$ cat config.mk
export PLATFORM = asap7
export DESIGN_NAME = start_banner_overlay
export DESIGN_NICKNAME = d
export VERILOG_FILES = /design/src/rtl/start_banner_overlay.sv
export SDC_FILE = /design/constraint.sdc
export NUM_CORES = 1
export LEC_CHECK = 0
export ABC_AREA = 1
export BUFFER_PORTS_ARGS = -buffer_cell BUFx3_ASAP7_75t_R
export CAP_MARGIN = 20
export CORE_MARGIN = 1.5
export CORE_UTILIZATION = 25
export CORNER = BC
export CTS_CLUSTER_SIZE = 28
export DETAILED_ROUTE_END_ITERATION = 16
export PLACE_DENSITY = 0.56
export SLEW_MARGIN = 5
export SYNTH_ARGS = -nofsm -noshare
export SYNTH_HDL_FRONTEND = slang
export SYNTH_SLANG_ARGS = --single-unit
$ cat constraint.sdc
# times in ps, capacitances in fF
create_clock -name pixel_clk -period 802 [get_ports pixel_clk]
set_clock_uncertainty 20 [all_clocks]
set_input_delay 40.1 -clock pixel_clk [delete_from_list [all_inputs] [get_ports pixel_clk]]
set_output_delay 40.1 -clock pixel_clk [all_outputs]
set_load 0.5 [all_outputs]
$ cat src/rtl/start_banner_overlay.sv
// Start-screen overlay compositor: a static title banner and a blinking prompt banner,
// with per-frame fade-in, confirm flashing and a one-shot start request to the game FSM.
module start_banner_overlay #(
   parameter int          HRES          = 640,
   parameter int          TITLE_W       = 256,
   parameter int          TITLE_H       = 64,
   parameter int          TITLE_HSTART  = (HRES - 256) >> 1,
   parameter int          TITLE_VSTART  = 100,
   parameter int          PROMPT_W      = 128,
   parameter int          PROMPT_H      = 32,
   parameter int          PROMPT_HSTART = (HRES - 128) >> 1,
   parameter int          PROMPT_VSTART = 200,
   parameter logic [23:0] TITLE_RGB     = 24'hFFFFFF,
   parameter logic [23:0] PROMPT_RGB    = 24'hFFFF00,
   parameter int          FADE_STEP     = 8,
   parameter int          BLINK_FRAMES  = 20,
   parameter int          CONF_BLINK    = 4,
   parameter int          CONF_FRAMES   = 60
) (
   input  logic                          pixel_clk,
   input  logic                          rst_n,
   input  logic                          fsync,
   input  logic [1:0]                    game_state,
   input  logic signed [11:0]            hpos,
   input  logic signed [11:0]            vpos,
   input  logic                          ready_btn,
   output logic [$clog2(TITLE_H)-1:0]    title_addr,
   input  logic [TITLE_W-1:0]            title_bits,
   output logic [$clog2(PROMPT_H)-1:0]   prompt_addr,
   input  logic [PROMPT_W-1:0]           prompt_bits,
   output logic [2:0][7:0]               pixel,
   output logic                          use_overlay,
   output logic                          start_req,
   output logic [2:0]                    dbg_state
);

   localparam int TCW = $clog2(TITLE_W);
   localparam int PCW = $clog2(PROMPT_W);
   localparam int TAW = $clog2(TITLE_H);
   localparam int PAW = $clog2(PROMPT_H);
   localparam int CW  = 16;

   localparam logic [2:0] S_IDLE    = 3'd0;
   localparam logic [2:0] S_FADE    = 3'd1;
   localparam logic [2:0] S_SHOW    = 3'd2;
   localparam logic [2:0] S_CONFIRM = 3'd3;
   localparam logic [2:0] S_DONE    = 3'd4;

   localparam logic signed [11:0] T_H0 = 12'(TITLE_HSTART);
   localparam logic signed [11:0] T_H1 = 12'(TITLE_HSTART + TITLE_W);
   localparam logic signed [11:0] T_V0 = 12'(TITLE_VSTART);
   localparam logic signed [11:0] T_V1 = 12'(TITLE_VSTART + TITLE_H);
   localparam logic signed [11:0] P_H0 = 12'(PROMPT_HSTART);
   localparam logic signed [11:0] P_H1 = 12'(PROMPT_HSTART + PROMPT_W);
   localparam logic signed [11:0] P_V0 = 12'(PROMPT_VSTART);
   localparam logic signed [11:0] P_V1 = 12'(PROMPT_VSTART + PROMPT_H);

   localparam logic [TCW-1:0] T_COL0 = TCW'(TITLE_HSTART);
   localparam logic [TCW-1:0] T_LAST = TCW'(TITLE_W - 1);
   localparam logic [PCW-1:0] P_COL0 = PCW'(PROMPT_HSTART);
   localparam logic [PCW-1:0] P_LAST = PCW'(PROMPT_W - 1);
   localparam logic [TAW-1:0] T_ROW0 = TAW'(TITLE_VSTART);
   localparam logic [PAW-1:0] P_ROW0 = PAW'(PROMPT_VSTART);

   logic [2:0]      state_q, state_d;
   logic [7:0]      level_q, level_d;
   logic            blink_on_q, blink_on_d;
   logic [CW-1:0]   blink_cnt_q, blink_cnt_d;
   logic [CW-1:0]   frame_cnt_q, frame_cnt_d;
   logic            btn_q;
   logic            start_req_q, start_req_d;
   logic            use_overlay_q;

   logic            box_t_q, box_t_d;
   logic            box_p_q, box_p_d;
   logic [TCW-1:0]  col_t_q, col_t_d;
   logic [PCW-1:0]  col_p_q, col_p_d;
   logic [2:0][7:0] pixel_q, pixel_d;

   logic            btn_rise;
   logic            leave;
   logic [8:0]      lvl_sum;
   logic [CW-1:0]   blink_nxt;
   logic [CW-1:0]   frame_nxt;

   // Output scaling: channel * (level+1) / 256, exact at level 255 and zero at level 0.
   function automatic logic [7:0] scale(input logic [7:0] c, input logic [8:0] l);
      logic [15:0] p;
      p = {8'd0, c} * {7'd0, l};
      return 8'(p >> 8);
   endfunction

   assign btn_rise  = ready_btn & ~btn_q;
   assign leave     = (state_q != S_IDLE) && (game_state != 2'd0);
   assign lvl_sum   = {1'b0, level_q} + 9'(FADE_STEP);
   assign blink_nxt = blink_cnt_q + CW'(1);
   assign frame_nxt = frame_cnt_q + CW'(1);

   always_comb begin
      state_d     = state_q;
      level_d     = level_q;
      blink_on_d  = blink_on_q;
      blink_cnt_d = blink_cnt_q;
      frame_cnt_d = frame_cnt_q;
      start_req_d = 1'b0;
      case (state_q)
         S_IDLE: begin
            if (game_state == 2'd0) begin
               state_d = S_FADE;
               level_d = 8'd0;
            end
         end
         S_FADE: begin
            if (fsync) begin
               if (lvl_sum >= 9'd255) begin
                  level_d     = 8'd255;
                  state_d     = S_SHOW;
                  blink_on_d  = 1'b1;
                  blink_cnt_d = '0;
               end else begin
                  level_d = lvl_sum[7:0];
               end
            end
         end
         S_SHOW: begin
            // A button edge takes the same cycle's fsync with it.
            if (btn_rise) begin
               state_d     = S_CONFIRM;
               blink_on_d  = 1'b1;
               blink_cnt_d = '0;
               frame_cnt_d = '0;
            end else if (fsync) begin
               if (blink_nxt == CW'(BLINK_FRAMES)) begin
                  blink_cnt_d = '0;
                  blink_on_d  = ~blink_on_q;
               end else begin
                  blink_cnt_d = blink_nxt;
               end
            end
         end
         S_CONFIRM: begin
            if (fsync) begin
               if (frame_nxt == CW'(CONF_FRAMES)) begin
                  state_d     = S_DONE;
                  start_req_d = 1'b1;
                  blink_on_d  = 1'b1;
                  blink_cnt_d = '0;
                  frame_cnt_d = '0;
               end else begin
                  frame_cnt_d = frame_nxt;
                  if (blink_nxt == CW'(CONF_BLINK)) begin
                     blink_cnt_d = '0;
                     blink_on_d  = ~blink_on_q;
                  end else begin
                     blink_cnt_d = blink_nxt;
                  end
               end
            end
         end
         S_DONE: begin
            blink_on_d = 1'b1;
         end
         default: begin
            state_d = S_IDLE;
            level_d = 8'd0;
         end
      endcase
      if (leave) begin
         state_d     = S_IDLE;
         level_d     = 8'd0;
         blink_on_d  = 1'b1;
         blink_cnt_d = '0;
         frame_cnt_d = '0;
         start_req_d = 1'b0;
      end
   end

   // S0: ROM row addresses go out combinationally; box tests and columns are registered
   // so they line up with the ROM data one cycle later.
   always_comb begin
      title_addr  = vpos[TAW-1:0] - T_ROW0;
      prompt_addr = vpos[PAW-1:0] - P_ROW0;
      box_t_d     = (vpos >= T_V0) && (vpos < T_V1) && (hpos >= T_H0) && (hpos < T_H1);
      box_p_d     = (vpos >= P_V0) && (vpos < P_V1) && (hpos >= P_H0) && (hpos < P_H1);
      col_t_d     = hpos[TCW-1:0] - T_COL0;
      col_p_d     = hpos[PCW-1:0] - P_COL0;
   end

   logic        hit_t, hit_p, show_prompt;
   logic [23:0] rgb;
   logic [8:0]  lvl_p1;

   always_comb begin
      show_prompt = (state_q == S_SHOW) || (state_q == S_CONFIRM) || (state_q == S_DONE);
      hit_t       = box_t_q & title_bits[T_LAST - col_t_q];
      hit_p       = box_p_q & prompt_bits[P_LAST - col_p_q] & blink_on_q & show_prompt;
      rgb         = 24'd0;
      if (state_q != S_IDLE) begin
         if (hit_t) begin
            rgb = TITLE_RGB;
         end else if (hit_p) begin
            rgb = PROMPT_RGB;
         end
      end
      lvl_p1     = {1'b0, level_q} + 9'd1;
      pixel_d[2] = scale(rgb[23:16], lvl_p1);
      pixel_d[1] = scale(rgb[15:8],  lvl_p1);
      pixel_d[0] = scale(rgb[7:0],   lvl_p1);
   end

   always_ff @(posedge pixel_clk) begin
      if (!rst_n) begin
         state_q       <= S_IDLE;
         level_q       <= 8'd0;
         blink_on_q    <= 1'b1;
         blink_cnt_q   <= '0;
         frame_cnt_q   <= '0;
         btn_q         <= 1'b0;
         start_req_q   <= 1'b0;
         use_overlay_q <= 1'b0;
         box_t_q       <= 1'b0;
         box_p_q       <= 1'b0;
         col_t_q       <= '0;
         col_p_q       <= '0;
         pixel_q       <= '0;
      end else begin
         state_q       <= state_d;
         level_q       <= level_d;
         blink_on_q    <= blink_on_d;
         blink_cnt_q   <= blink_cnt_d;
         frame_cnt_q   <= frame_cnt_d;
         btn_q         <= ready_btn;
         start_req_q   <= start_req_d;
         use_overlay_q <= (state_q != S_IDLE);
         box_t_q       <= box_t_d;
         box_p_q       <= box_p_d;
         col_t_q       <= col_t_d;
         col_p_q       <= col_p_d;
         pixel_q       <= pixel_d;
      end
   end

   assign pixel       = pixel_q;
   assign use_overlay = use_overlay_q;
   assign start_req   = start_req_q;
   assign dbg_state   = state_q;

endmodule
==> flow_summary.toml <==
[outcome]
status = "completed"

[floorplanning]
num_rows = 107
io_pins = 454
coreArea_sq_um = 840.9
start_util = 0.2524
die_y_um = 32.14
dieArea_sq_mm = 0.001033
fp.dieW_um = 32.14

[yosys]
synthTopCellsByArea = "AOI21x1 (18%), OAI21x1 (17%), NAND2x1 (12%)"
synthCells = 2091
yosysSeqAreaShare = 0.09342
synthMostInstantiatedCell = "INVx1"
ys_seq_elements = 68
ys_warn_count = 1
synth_top_area_share = 0.1813
ys_types = 40
syn_area_sq_um = 212.3
synth_flop_cell = "DFFHQNx1"
async_reset_ff_frac = 0
ys_top_cells_by_count = "INVx1 (356), AOI21x1 (330), OAI21x1 (312)"
synth_area_per_cell_sq_um = 0.1015
synth_top_area_cell = "AOI21x1"
syn_nets = 2534

[critical_path]
path_class = "reg -> reg"
start_kind = "register"
critPathCaptureType = "register"
cpPeakStageDelay_ps = 85
path_cells = "BUFx6f -> NAND2x1 -> AOI21x1 -> OAI21x1 -> AOI21x1 -> OAI21x1 -> AOI21x1 -> OAI21x1 -> AOI21x1 -> OAI21x1 -> NOR2x1 -> INVx1 -> FAx1 -> FAx1 -> FAx1 -> XOR2x2 -> NAND3x1 -> AND2x2 -> FAx1 -> XOR2x2 -> AND2x2"
cp.required_ps = 817
arrival_ps = 792
worstPathMaxFanout = 60
cp_slowest_cell = "FAx1"

[layout]
fillers = 4166
multi_input_area_sq_um = 163.6
stdcell_area_sq_um = 256.4
layout.nets = 2922
drive_above_1_share = 0.3406
fin_util = 0.3049
stdcell_count = 2752
num_antenna_cells = 0
syn_to_final_growth_pct = 20.79
regArea_sq_um = 19.93

[sta]
slew_headroom = 0.2995
holdWs_ps = 4.951
fin_crit_ps = 776.4
setup_viol = 0
hold_viol = 0
rsz0062_at_grt = "false"
maxSlewViolCount = 0
fmax_mhz = 1288
period_share = 0.9681
setup_tns_ps = 0
tightest_slew_ps = 224.2
setup_slack_ps = 25.60

[run]
drv_cap = 0

[place]
place_area_sq_um = 252.1
dp_cells = 2713
io_buffers = 453
place_hpwl_um = 6035
place_congestion = 0.5925
preCtsSetupSlack_ps = 13.86

[global_routing]
grt_overflow = 0
track_usage = 0.08169
grt_max_degree = 75
grt_pass1_wl_um = 10440
grt_pass1_vias = 17180

[routing]
wl_per_cell_um = 2.613
drtIter0Drc = 291
drt-total-wl_um = 7190
vias_per_cell = 6.837
via_count = 18820
ant_nets = 0
first_pass_iters = 4
drc = 0

[clocking]
clock-sinks = 68
cts-root-buf = "BUFx8"
htree_levels = 3
clk_latency_ps = 44
cts_made_buffers = 9
cts_tree = "built"
cts_resized = 0
clock_path_buffers = 2
clkTransAtPathRegs_ps = 15

[power]
total_power_uw = 649.8
p_leak_nw = 162.9
irDropWorstVdd_uv = 1152
p_per_area_mw_per_mm2 = 2534

[min_path]
hp-class = "in -> reg"
cell type report:
cell class | instances | area share
Clock buffer | 12 | 0.008757
Clock inverter | 4 | 0.001308
Inverter | 360 | 0.06221
Multi-Input combinational cell | 1515 | 0.6382
Sequential cell | 68 | 0.07774
Tap cell | 268 | 0.03048
Timing Repair Buffer | 525 | 0.1813
power by group:
part | switching, mW | internal (mW)
clock network | 0.0576 | 0.0762
logic | 0.212 | 0.160
registers | 0.00818 | 0.136
total | 0.278 | 0.372
kinds of logic after synthesis:
family	share of synthesized area
buf+inv	0.1357
xor+xnor	0.04534
compound gates	0.4431
flops	0.09342
fa+ha+maj	0.02851
simple gates	0.2540
placed cells by master, fill, tap and decap left out, types with 2 or more instances in the layout:
cell      instances
AO221x1           2
BUFx8             9
OA21x2          134
AO21x1           31
OR5x1             5
INVx1           354
AOI22x1           3
OA211x2           6
XOR2x2           49
AND4x1            9
OR2x2            31
AND2x2           55
FAx1             29
NOR3x1            3
INVx2             2
BUFx4f            2
DFFHQNx1         64
NAND2x2           4
DFFHQNx3          3
NAND3x1           6
NAND2x1         288
BUFx2            18
OAI21x1         312
OR4x1             6
AO22x1            8
BUFx6f           14
NOR2x2            3
AND5x1            2
INVx6             2
INVx3             5
AND3x1           34
BUFx3           493
AOI21x1         330
XNOR2x2          11
NOR2x1          150
path summary, 6_finish.rpt:
path / start / to / slack [ps] / depth (start not counted)
max: col_t_q[0] / pixel[5] / 26 / 21
min: rst_n / btn_q / 5 / 2
max reg2reg: col_t_q[0] / pixel[5] / 26 / 21
min reg2reg: level_q[7] / level_q[7] / 21 / 1
registers in the layout, indices dropped and copies added, names as in the netlist:
signal,cells
col_t_q,8
level_q,6
box_p_q,1
box_t_q,1
btn_q,1
blink_cnt_q,16
pixel,12
blink_on_q,1
dbg_state,3
col_p_q,1
use_overlay,1
start_req,1
frame_cnt_q,16
worst max-delay path: cells and delay by family (launching register included):
kind / cells / cell delay [ps]
buffers and inverters: 2 / 52
xor gates and xnor gates: 2 / 74
AOI/OAI and AO/OA: 8 / 126
DFF: 1 / 64
adders and majority gates: 4 / 232
and+or+nand+nor: 5 / 130
routing by layer:
| layer | share of wire | GRT usage | vias to the layer above | wire length (um) |
|---|---|---|---|---|
| M1 | - | - | 7433 | - |
| M2 | 0.39 | 0.1902 | 9991 | 2813 |
| M3 | 0.41 | 0.1410 | 1115 | 2962 |
| M4 | 0.13 | 0.04002 | 277 | 954 |
| M5 | 0.064 | 0.03195 | 0 | 460 |
| M6 | 0 | 0 | 0 | 0 |
| M7 | 0 | 0 | - | 0 |
timing repair:
item | 4_1_cts | 5_1_grt
hold buffers | 18 | 0
hold endpoints to repair | 11 | 0
setup buffers | 0 | 5
endpoints found under the setup margin | 0 | 3
No activity file was read; power rests on OpenSTA's default activity.
